<file path="config.mk">
export PLATFORM = ihp-sg13g2
export DESIGN_NAME = uart_rx
export DESIGN_NICKNAME = d
export VERILOG_FILES = /design/src/rtl/uart_rx.sv
export SDC_FILE = /design/constraint.sdc
export NUM_CORES = 1
export LEC_CHECK = 0
export BUFFER_PORTS_ARGS = -buffer_cell sg13g2_buf_2
export CORE_AREA = 25 25 113 116
export DETAILED_ROUTE_END_ITERATION = 7
export DIE_AREA = 0 0 138 141
export GPL_TIMING_DRIVEN = 0
export SETUP_SLACK_MARGIN = 0.3
export SLEW_MARGIN = 5
export SYNTH_ARGS = -nofsm -noshare
export SYNTH_HDL_FRONTEND = slang
export SYNTH_SLANG_ARGS = --single-unit
</file>
<file path="constraint.sdc">
create_clock -name i_clk -period 2.6 [get_ports i_clk]
set_input_delay 0.13 -clock i_clk [delete_from_list [all_inputs] [get_ports i_clk]]
set_output_delay 0.13 -clock i_clk [all_outputs]
set_load 0.02 [all_outputs]
</file>
<file path="src/rtl/uart_rx.sv">
// rtl/uart_rx.sv - 16x oversampling UART receiver, optional parity via UART_RX_PARITY_EN
module uart_rx #(
    parameter int NB_DATA    = 8,
    parameter int NB_STOP    = 1,
    parameter int PARITY_ODD = 0
) (
    input  logic               i_clk,
    input  logic               i_reset,
    input  logic               i_tick,
    input  logic               i_rx,
    output logic [NB_DATA-1:0] o_rx_data,
    output logic               o_rx_done,
    output logic               o_frame_err,
    output logic               o_parity_err
);

    typedef enum logic [2:0] {
        S_IDLE,
        S_START,
        S_DATA,
`ifdef UART_RX_PARITY_EN
        S_PARITY,
`endif
        S_STOP
    } state_t;

    localparam logic [3:0] LAST_DATA = 4'(NB_DATA - 1);
    localparam logic [3:0] LAST_STOP = 4'(NB_STOP - 1);

    state_t             state;
    logic [3:0]         tick_cnt;
    logic [3:0]         bit_cnt;
    logic [NB_DATA-1:0] shift_reg;
    logic               frame_flag;
    logic               rx_meta;
    logic               rx_s;
`ifdef UART_RX_PARITY_EN
    localparam logic ODD = (PARITY_ODD != 0);
    logic            parity_bit;
`endif

    // Line is asynchronous; both flops reset high so reset never looks like a start bit.
    always_ff @(posedge i_clk or posedge i_reset) begin
        if (i_reset) begin
            rx_meta <= 1'b1;
            rx_s    <= 1'b1;
        end else begin
            rx_meta <= i_rx;
            rx_s    <= rx_meta;
        end
    end

    always_ff @(posedge i_clk or posedge i_reset) begin
        if (i_reset) begin
            state        <= S_IDLE;
            tick_cnt     <= '0;
            bit_cnt      <= '0;
            shift_reg    <= '0;
            frame_flag   <= 1'b0;
            o_rx_data    <= '0;
            o_rx_done    <= 1'b0;
            o_frame_err  <= 1'b0;
            o_parity_err <= 1'b0;
`ifdef UART_RX_PARITY_EN
            parity_bit   <= 1'b0;
`endif
        end else begin
            o_rx_done <= 1'b0;
            case (state)
                S_IDLE: begin
                    if (!rx_s) begin
                        state    <= S_START;
                        tick_cnt <= '0;
                    end
                end
                S_START: begin
                    if (i_tick) begin
                        if (tick_cnt == 4'd7) begin
                            // Mid start bit: still low means a real frame, otherwise a glitch.
                            if (!rx_s) begin
                                state      <= S_DATA;
                                tick_cnt   <= '0;
                                bit_cnt    <= '0;
                                frame_flag <= 1'b0;
                            end else begin
                                state <= S_IDLE;
                            end
                        end else begin
                            tick_cnt <= tick_cnt + 4'd1;
                        end
                    end
                end
                S_DATA: begin
                    if (i_tick) begin
                        if (tick_cnt == 4'd15) begin
                            for (int i = 0; i < NB_DATA - 1; i++) begin
                                shift_reg[i] <= shift_reg[i+1];
                            end
                            shift_reg[NB_DATA-1] <= rx_s;
                            tick_cnt <= '0;
                            if (bit_cnt == LAST_DATA) begin
                                bit_cnt <= '0;
`ifdef UART_RX_PARITY_EN
                                state   <= S_PARITY;
`else
                                state   <= S_STOP;
`endif
                            end else begin
                                bit_cnt <= bit_cnt + 4'd1;
                            end
                        end else begin
                            tick_cnt <= tick_cnt + 4'd1;
                        end
                    end
                end
`ifdef UART_RX_PARITY_EN
                S_PARITY: begin
                    if (i_tick) begin
                        if (tick_cnt == 4'd15) begin
                            parity_bit <= rx_s;
                            tick_cnt   <= '0;
                            bit_cnt    <= '0;
                            state      <= S_STOP;
                        end else begin
                            tick_cnt <= tick_cnt + 4'd1;
                        end
                    end
                end
`endif
                S_STOP: begin
                    if (i_tick) begin
                        if (tick_cnt == 4'd15) begin
                            tick_cnt <= '0;
                            if (bit_cnt == LAST_STOP) begin
                                // Return to IDLE at mid stop bit so a back-to-back start edge is caught.
                                state       <= S_IDLE;
                                o_rx_data   <= shift_reg;
                                o_frame_err <= frame_flag | ~rx_s;
                                o_rx_done   <= 1'b1;
`ifdef UART_RX_PARITY_EN
                                o_parity_err <= parity_bit ^ (^shift_reg) ^ ODD;
`endif
                            end else begin
                                bit_cnt    <= bit_cnt + 4'd1;
                                frame_flag <= frame_flag | ~rx_s;
                            end
                        end else begin
                            tick_cnt <= tick_cnt + 4'd1;
                        end
                    end
                end
                default: state <= S_IDLE;
            endcase
        end
    end

endmodule

</file>
==> results.sh, run 1 <==
export IMPL_status="finished, final reports clean"
export IMPL_ys_top_cells_by_count="31 x dfrbpq_1, 15 x mux2_1, 12 x o21ai_1, 11 x nor2_1, 10 x nand2_1"
export IMPL_cts_buffers=9
export IMPL_die_area_um2=19460
export IMPL_hold_path_class="primary input to flip-flop"
export IMPL_area_growth_pct=12.79
export IMPL_cts_sinks=31
export IMPL_synth_top_area_share_pct=58.17
export IMPL_cpLargestDelayFamily="simple AND/OR/NAND/NOR gates"
export IMPL_fin_nets=170
export IMPL_rsz0062_at_grt="false"
export IMPL_ctsResizeCount=0
export IMPL_setup_viol=0
export IMPL_final_util_pct=38.77
export IMPL_drv_fanout=0
export IMPL_seqPwrFrac_pct=66.5
export IMPL_skew_ps=3.605
export IMPL_rows=23
export IMPL_ys_seq_area_share_pct=58.17
export IMPL_drtAntennaViolNets=0
export IMPL_grt_overflow_total=0
export IMPL_clockPowerShare_pct=22.0
export IMPL_slowest_delay_ps=280
export IMPL_final_cells=165
export IMPL_whs_ps=174.6
export IMPL_slew_headroom_pct=85.74
export IMPL_num_vias=1007
export IMPL_antenna_found_initial=0
export IMPL_p_int_mw=0.8555
export IMPL_crit_chain="nand4_1 > nor2_1 > nand2b_2 > buf_8 > buf_1 > nor3_1 > a21oi_1"
export IMPL_htree_levels=3
export IMPL_yosysWarningCount=1
export IMPL_synth_nets=136
export IMPL_ctsHoldBuffers=0
export IMPL_synth_ff_type="dfrbpq_1"
export IMPL_crit_type="flip-flop to flip-flop"
export IMPL_min_from="i_tick"
export IMPL_drc=0
export IMPL_core_area_um2=7595
export IMPL_cp_slowest_cell="nand4_1"
export IMPL_synthTopCellsByArea="dfrbpq_1 58%, mux2_1 10%, o21ai_1 4.2%"
export IMPL_critPathMaxFanout=8
export IMPL_die_h_um=141
export IMPL_fin_crit_sh_pct=54.56
export IMPL_place_inst=154
export IMPL_dp_hpwl_um=2904
export IMPL_taps=0
export IMPL_drt_pass1_iterations=4
export IMPL_drive_above_1_share_pct=16.97
export IMPL_grt_pass1_wl_um=6379
export IMPL_swShare_pct=18.17
export IMPL_crit_path_start_kind="flip-flop"
export IMPL_worst_slack_ps=1181
export IMPL_clk_latency_ps=220
export IMPL_syn_inst=132
export IMPL_yosysMostFrequentCell="dfrbpq_1"
export IMPL_p_leak_nw=303.3
export IMPL_start_util_pct=34.38
export IMPL_final_area_um2=2945
export IMPL_cap_violations=0
export IMPL_gp_congestion=0.4736
export IMPL_wl_per_cell_um=23.15
export IMPL_finalMaxSlewViolations=0
export IMPL_io_pins=15
export IMPL_antennaDiodeCount=0
export IMPL_grt_total_usage_pct=2.992
export IMPL_crit_arrival_ps=1510
export IMPL_switchingPower_mw=0.1900
export IMPL_grt_pass1_vias=1044
export IMPL_tightest_slew_ps=357.5
export IMPL_required_ps=2700
export IMPL_ys_ff_latch=31
export IMPL_place_ws_ps=1069
export IMPL_clk_pin_slew_ps=40
export IMPL_dpl_cell_area_um2=2792
export IMPL_startpoint="tick_cnt[1]"
export IMPL_cts_tree="done"
export IMPL_clockBufferDepth=2
export IMPL_vdd_drop_max_v=0.003405
export IMPL_hold_viol_final=0
export IMPL_viasPerCell=6.103
export IMPL_syn_area_um2=2611
export IMPL_cts_root_buf="buf_4"
export IMPL_wl_um=3819
export IMPL_min_period_ps=1419
export IMPL_synth_cell_types=30
export IMPL_port_buffers=12
export IMPL_worst_setup_path_end_kind="flip-flop"
export IMPL_combPwrFrac_pct=11.5
export IMPL_cts_setup_buffers=0
export IMPL_max_freq_mhz=705.0
export IMPL_power_density_nw_per_um2=355.2
export IMPL_grt_start_max_net_pins=9
export IMPL_fp_dieW_um=138
export IMPL_tns_ps=0
export IMPL_synth_top_area_cell="dfrbpq_1"
export IMPL_crit_buf_inv=2
export IMPL_synth_avg_cell_area_um2=19.78
export IMPL_total_power_mw=1.046
export IMPL_dr_first_iter_drc_count=53
export IMPL_rr_startpoint="tick_cnt[1]"
layout make-up:
type	count	area [um^2]
multi-input combinational	87	965.3
inverter	8	43.55
clock inverter	1	5.443
buffer	5	76.20
timing repair buffer	23	197.8
fill	471	4650
clock buffer	9	130.6
tie	1	7.258
sequential	31	1519
cells in the final DEF (no fill, tap or decap), types with 2 or more instances in the layout:
cell	synthesis	layout
a21o_1	3	3
a21oi_1	5	5
and3_1	2	2
buf_1	2	12
buf_2	0	12
buf_4	1	10
buf_8	2	2
dfrbpq_1	31	31
inv_1	8	9
mux2_1	15	15
nand2_1	10	10
nand2b_1	2	2
nand3_1	4	4
nor2_1	11	11
nor2b_1	2	2
nor3_1	5	5
nor4_1	4	4
o21ai_1	12	12
power groups by stage:
| stage | clock network [mW] | registers (mW) | logic (mW) |
|---|---|---|---|
| after floorplan | 0 | 0.697 | 0.0942 |
| after global placement | 0 | 0.701 | 0.110 |
| after detailed placement | 0 | 0.702 | 0.119 |
| after CTS | 0.239 | 0.695 | 0.119 |
| after global routing | 0.258 | 0.698 | 0.135 |
| final | 0.230 | 0.695 | 0.121 |
worst reg2reg max path, stage delays in order, from the launching register on:
cell and delay, ps:
dfrbpq_1 250, nand4_1 280, nor2_1 210, nand2b_2 120
buf_8 100, buf_1 160, nor3_1 120, a21oi_1 50
cells by family after synthesis:
group / Yosys count / share of synthesized area [%]
simple gates: 48 / 16.89
flops: 31 / 58.17
compound gates: 22 / 8.338
mux: 16 / 11.19
buf+inv: 13 / 4.587
xor+xnor: 1 / 0.5559
other cells: 1 / 0.2780
worst paths after layout:
kind / slack, ps / depth (start not counted) / end
max in group asynchronous: 1800 / 5 / o_rx_data[2]
setup reg to reg: 1180 / 7 / o_frame_err
hold / removal: 170 / 5 / frame_flag
min in group asynchronous: 260 / 3 / shift_reg[5]
hold reg to reg: 190 / 0 / rx_s
setup / recovery: 1180 / 7 / o_frame_err
metal layers:
metal / global-route usage, % / up-vias / routed length [um]
Metal4: 0 / 0 / 11
Metal3: 4.966 / 8 / 1752
Metal1: - / 550 / -
Metal5: 0 / - / 0
Metal2: 7.274 / 449 / 2055
Power figures use the tool's default switching activity.
==> run 2: changes to the inputs <==
==> constraint.sdc (replaced) <==
create_clock -name i_clk -period 1.25 [get_ports i_clk]
set_input_delay 0.0625 -clock i_clk [delete_from_list [all_inputs] [get_ports i_clk]]
set_output_delay 0.0625 -clock i_clk [all_outputs]
set_load 0.02 [all_outputs]
==> run 2 against run 1 <==
- design area grew 24%
- combinational power rose to 5.1 times the previous value
- highest routed layer is now Metal5
- final cell count is 30% higher
- register-to-register slack lost 1000 ps
- maximum frequency up 31%
- clock-buffer cell count rose by 6
- clock power rose to 2.5 times the previous value
- total power grew to 2.5 times the previous value
- flip-flop and latch count unchanged
- worst hold slack worse by 82 ps
- largest power group unchanged
- non-clock buffer count rose by 43
==> results.sh, run 2 (synthesized netlist as in run 1, its figures left out) <==
export IMPL_status="finished, final reports clean"
export IMPL_min_period_ps=1085
export IMPL_crit_arrival_ps=1190
export IMPL_place_inst=154
export IMPL_whs_ps=92.99
export IMPL_critPathMaxFanout=4
export IMPL_dr_first_iter_drc_count=99
export IMPL_fin_crit_sh_pct=86.76
export IMPL_power_density_nw_per_um2=723.5
export IMPL_min_from="i_tick"
export IMPL_hold_path_class="primary input to flip-flop"
export IMPL_skew_ps=7.395
export IMPL_seqPwrFrac_pct=54.5
export IMPL_worst_setup_path_end_kind="flip-flop"
export IMPL_p_leak_nw=269.9
export IMPL_final_cells=214
export IMPL_viasPerCell=5.720
export IMPL_drt_pass1_iterations=4
export IMPL_num_vias=1224
export IMPL_drive_above_1_share_pct=31.78
export IMPL_clockBufferDepth=2
export IMPL_vdd_drop_max_v=0.005022
export IMPL_antenna_found_initial=0
export IMPL_cts_sinks=31
export IMPL_cts_tree="done"
export IMPL_final_util_pct=48.07
export IMPL_final_area_um2=3651
export IMPL_io_pins=15
export IMPL_port_buffers=12
export IMPL_dpl_cell_area_um2=2809
export IMPL_startpoint="tick_cnt[1]"
export IMPL_finalMaxSlewViolations=0
export IMPL_wl_per_cell_um=24.58
export IMPL_combPwrFrac_pct=23.4
export IMPL_taps=0
export IMPL_grt_pass1_wl_um=7675
export IMPL_drv_fanout=0
export IMPL_grt_start_max_net_pins=9
export IMPL_clockPowerShare_pct=22.0
export IMPL_hold_viol_final=0
export IMPL_die_area_um2=19460
export IMPL_cts_buffers=9
export IMPL_grt_pass1_vias=1212
export IMPL_grt_total_usage_pct=3.609
export IMPL_dp_hpwl_um=3067
export IMPL_wl_um=5261
export IMPL_drtAntennaViolNets=0
export IMPL_htree_levels=3
export IMPL_switchingPower_mw=0.5448
export IMPL_grt_overflow_total=0
export IMPL_drc=0
export IMPL_clk_latency_ps=230
export IMPL_final_common_cell="buf_1"
export IMPL_slew_headroom_pct=90.35
export IMPL_required_ps=1350
export IMPL_cap_violations=0
export IMPL_fp_dieW_um=138
export IMPL_rows=23
export IMPL_fin_nets=213
export IMPL_crit_path_start_kind="flip-flop"
export IMPL_mostFrequentLayoutCells="44 x buf_1, 22 x dfrbpq_1, 19 x buf_2"
export IMPL_gp_congestion=0.4879
export IMPL_die_h_um=141
export IMPL_setup_viol=0
export IMPL_clk_pin_slew_ps=40
export IMPL_crit_type="flip-flop to flip-flop"
export IMPL_rsz0062_at_grt="true"
export IMPL_swShare_pct=20.63
export IMPL_tightest_slew_ps=242.1
export IMPL_area_growth_pct=39.82
export IMPL_cts_root_buf="buf_4"
export IMPL_start_util_pct=34.38
export IMPL_rr_startpoint="tick_cnt[1]"
export IMPL_p_int_mw=2.096
export IMPL_max_freq_mhz=922.1
export IMPL_antennaDiodeCount=0
export IMPL_core_area_um2=7595
export IMPL_fill_cells=440
## run 2: cell types whose count changed in the layout (fill, tap and decap cells not counted), sizes merged
cell  previous run  this run
buf             36        85
## run 2: cell type report
type | instances | area [um^2] | area share [%]
flip-flops and latches | 31 | 1535 | 42.05
multi-input cells | 87 | 1051 | 28.78
repair buffers | 66 | 740.3 | 20.28
clock buffers | 15 | 174.2 | 4.771
plain buffers | 5 | 87.09 | 2.386
inverters | 8 | 50.80 | 1.392
tie cells | 1 | 7.258 | 0.1988
clock inverters | 1 | 5.443 | 0.1491
## run 2: what timing repair did
action                                  in CTS  in global routing
pin swaps                                   10                 16
setup buffers                               31                 12
gates resized for setup                     24                 26
hold endpoints to repair                     1                  0
endpoints found under the setup margin      28                 29
hold buffers                                 1                  0
## run 2: per-stage QoR
stage,worst slack (ps),power [mW],setup TNS (ps)
6_report,165.5,2.641,0
5_1_grt,78.92,2.741,0
4_1_cts,212.6,2.381,0
3_5_place_dp,-189.1,1.717,-1465
3_3_place_gp,55.92,1.691,0
2_1_floorplan,194.3,1.652,0
## run 2: critical path, cell delays in order (launching register included)
cell	delay, ps
dfrbpq_2	200
nand4_1	140
buf_1	110
nor2_2	80
buf_1	90
buf_1	70
buf_1	80
buf_1	80
nand2_1	50
o21ai_1	70
## run 2: metal layers
layer | part of all wire (%) | GRT usage [%] | vias to the layer above | wire (um)
Metal1 | - | - | 641 | -
Metal2 | 59 | 10.05 | 557 | 3120
Metal3 | 39 | 4.984 | 24 | 2043
Metal4 | 1.7 | 0.04708 | 2 | 90
Metal5 | 0.13 | 0 | - | 7
## run 2: worst paths after layout
check | to | slack [ps] | cells past startpoint
min in group asynchronous | shift_reg[2] | 180 | 3
setup / recovery | bit_cnt[1] | 170 | 9
hold reg to reg | rx_s | 200 | 0
max in group asynchronous | o_rx_data[0] | 510 | 5
hold / removal | tick_cnt[0] | 90 | 3
setup reg to reg | bit_cnt[1] | 170 | 9
## run 2: power groups by stage
stage	Combinational [mW]	Sequential (mW)	Clock, mW
2_1_floorplan	0.196	1.46	0
3_3_place_gp	0.228	1.46	0
3_5_place_dp	0.251	1.47	0
4_1_cts	0.359	1.43	0.586
5_1_grt	0.658	1.44	0.641
6_report	0.619	1.44	0.582
==> run 3: changes to the inputs <==
--- a/config.mk
+++ b/config.mk
@@ -6,10 +6,14 @@
 export NUM_CORES = 1
 export LEC_CHECK = 0
 export BUFFER_PORTS_ARGS = -buffer_cell sg13g2_buf_2
-export CORE_AREA = 25 25 113 116
+export CELL_PAD_IN_SITES_DETAIL_PLACEMENT = 0
+export CELL_PAD_IN_SITES_GLOBAL_PLACEMENT = 2
+export CORE_AREA = 18 18 106 109
+export CTS_BUF_LIST = sg13g2_buf_4
 export DETAILED_ROUTE_END_ITERATION = 7
-export DIE_AREA = 0 0 138 141
+export DIE_AREA = 0 0 124 127
 export GPL_TIMING_DRIVEN = 0
+export PLACE_DENSITY_LB_ADDON = 0.1
 export SETUP_SLACK_MARGIN = 0.3
 export SLEW_MARGIN = 5
 export SYNTH_ARGS = -nofsm -noshare
==> run 3 against run 2 <==
- via count is 2.5% lower
- worst hold slack worse by 9.4 ps
- flip-flop and latch count stayed put
- critical path depth is 1 lower
- setup slack worse by 14 ps
- die area is 19% lower
- final cell count is 0.93% lower
- first-iteration DRC count is 19% lower
- routed wire length is 6.0% lower
- largest power group unchanged
- highest routed layer is now Metal4
==> results.sh, run 3 (synthesized netlist as in run 1, its figures left out) <==
export IMPL_antenna_found_initial=0
export IMPL_core_area_um2=7595
export IMPL_clockPowerShare_pct=21.1
export IMPL_crit_path_start_kind="flip-flop"
export IMPL_grt_start_max_net_pins=9
export IMPL_htree_levels=3
export IMPL_dr_first_iter_drc_count=80
export IMPL_grt_busiest_layer="Metal2"
export IMPL_place_inst=153
export IMPL_gp_congestion=0.4520
export IMPL_r2r_setup_slack_ps=150
export IMPL_final_area_um2=3585
export IMPL_fin_nets=211
export IMPL_grt_pass1_vias=1201
export IMPL_cp_slowest_cell="a221oi_1"
export IMPL_crit_type="flip-flop to flip-flop"
export IMPL_wl_per_cell_um=23.32
export IMPL_whs_ps=83.60
export IMPL_route_metal4_wl_um=139
export IMPL_min_period_ps=1099
export IMPL_fp_dieW_um=124
export IMPL_max_freq_mhz=910.1
export IMPL_grt_metal4_usage_pct=0
export IMPL_critPathMostFrequentCell="buf_1"
export IMPL_required_ps=1340
export IMPL_num_vias=1193
export IMPL_dp_hpwl_um=2955
export IMPL_slew_headroom_pct=90.08
export IMPL_start_util_pct=34.38
export IMPL_crit_arrival_ps=1190
export IMPL_p_int_mw=2.033
export IMPL_finalMaxSlewViolations=0
export IMPL_area_growth_pct=37.32
export IMPL_hold_path_class="primary input to flip-flop"
export IMPL_switchingPower_mw=0.5246
export IMPL_seqPwrFrac_pct=56.5
export IMPL_port_buffers=12
export IMPL_cpLargestDelayFamily="buffers and inverters"
export IMPL_clk_latency_ps=220
export IMPL_cap_violations=0
export IMPL_skew_ps=10.04
export IMPL_status="finished, final reports clean"
export IMPL_p_leak_nw=272.1
export IMPL_fin_crit_sh_pct=87.90
export IMPL_rsz0062_at_grt="true"
export IMPL_grt_overflow_total=0
export IMPL_crit_buf_inv=3
export IMPL_critPathMaxFanout=5
export IMPL_holdPathStages=3
export IMPL_drv_fanout=0
export IMPL_die_area_um2=15750
export IMPL_worst_slack_ps=151.2
export IMPL_dpl_cell_area_um2=2801
export IMPL_rr_endpoint="bit_cnt[0]"
export IMPL_die_h_um=127
export IMPL_combPwrFrac_pct=22.4
export IMPL_tightest_slew_ps=248.6
export IMPL_worst_setup_path_end_kind="flip-flop"
export IMPL_drc=0
export IMPL_place_ws_ps=-223.0
export IMPL_mostFrequentLayoutCells="36 x buf_1, 22 x buf_2, 21 x dfrbpq_1"
export IMPL_min_from="i_tick"
export IMPL_cts_tree="done"
export IMPL_power_density_nw_per_um2=713.6
export IMPL_drtAntennaViolNets=0
export IMPL_cts_sinks=31
export IMPL_setup_viol=0
export IMPL_r2r_cells=8
export IMPL_worstHoldEndpoint="tick_cnt[0]"
export IMPL_slowest_delay_ps=220
export IMPL_rr_startpoint="tick_cnt[3]"
export IMPL_grt_pass1_wl_um=7812
export IMPL_startpoint="tick_cnt[3]"
export IMPL_rows=23
export IMPL_metal2_usage_pct=13.32
export IMPL_drt_pass1_iterations=4
export IMPL_drive_above_1_share_pct=32.08
export IMPL_viasPerCell=5.627
export IMPL_tns_ps=0
export IMPL_clk_pin_slew_ps=40
export IMPL_io_pins=15
export IMPL_final_common_cell="buf_1"
export IMPL_wl_um=4944
export IMPL_drt_metal2_wl_um=2912
export IMPL_vdd_drop_max_v=0.005536
export IMPL_clockBufferDepth=2
export IMPL_hold_viol_final=0
export IMPL_antennaDiodeCount=0
export IMPL_swShare_pct=20.51
export IMPL_cts_root_buf="buf_4"
export IMPL_taps=0
export IMPL_crit_chain="buf_2 > nor2_2 > a221oi_1 > nand3b_1 > buf_1 > buf_1 > nand2_2 > o21ai_1"
export IMPL_cts_buffers=9
export IMPL_use_metal3_pct=6.267
export IMPL_final_cells=212
export IMPL_grt_total_usage_pct=4.643
export IMPL_route_metal3_wl_um=1892
[run 3: cell count changes in the layout (fill, tap and decap cells not counted), moves of 2 or more]
cell     delta
buf_2       +3
inv_1       +8
a21oi_1     -2
buf_1       -8
buf_8       -2
a21oi_2     +2
[run 3: metrics by stage]
step                      utilization, %  total power, mW
final                              47.21            2.558
after global routing               47.21            2.669
after CTS                          44.91            2.437
after detailed placement           36.88            1.717
after global placement             36.02            1.710
after floorplan                        -            1.652
[run 3: layer usage]
layer   share of wire, %  up-vias
Metal2                59      523
Metal5                 0        -
Metal4               2.8        0
Metal1                 -      643
Metal3                38       27
[run 3: cell type report]
type / count / area (um^2)
fillers: 452 / 4010
multi-input cells: 87 / 1051
repair buffers: 64 / 691.3
inverters: 8 / 43.55
plain buffers: 5 / 87.09
clock buffers: 9 / 130.6
tie cells: 1 / 7.258
flip-flops and latches: 31 / 1537
clock inverters: 7 / 38.10
[run 3: how the worst max path moves through the flow]
stage / end / depth (start not counted)
after global routing: bit_cnt[0] / 8
after CTS: bit_cnt[1] / 9
final: bit_cnt[0] / 8
after floorplan: shift_reg[6] / 3
after global placement: bit_cnt[3] / 5
after detailed placement: o_rx_data[0] / 8
[run 3: timing repair]
action	4_1_cts	5_1_grt
resized for setup	32	19
hold buffers	1	0
endpoints found under the hold margin	1	0
endpoints found under the setup margin	29	29
setup buffers	32	10
pin swaps	13	13
[run 3: worst register-to-register path, stage by stage (launching register included)]
cell	delay (ps)
dfrbpq_2	210
buf_2	80
nor2_2	30
a221oi_1	220
nand3b_1	160
buf_1	100
buf_1	80
nand2_2	50
o21ai_1	40
[run 3: power by group through the flow]
stage | logic [mW] | registers, mW | clock network (mW)
final | 0.572 | 1.45 | 0.541
after global routing | 0.616 | 1.45 | 0.602
after CTS | 0.444 | 1.44 | 0.554
after detailed placement | 0.251 | 1.47 | 0
after global placement | 0.242 | 1.47 | 0
after floorplan | 0.196 | 1.46 | 0
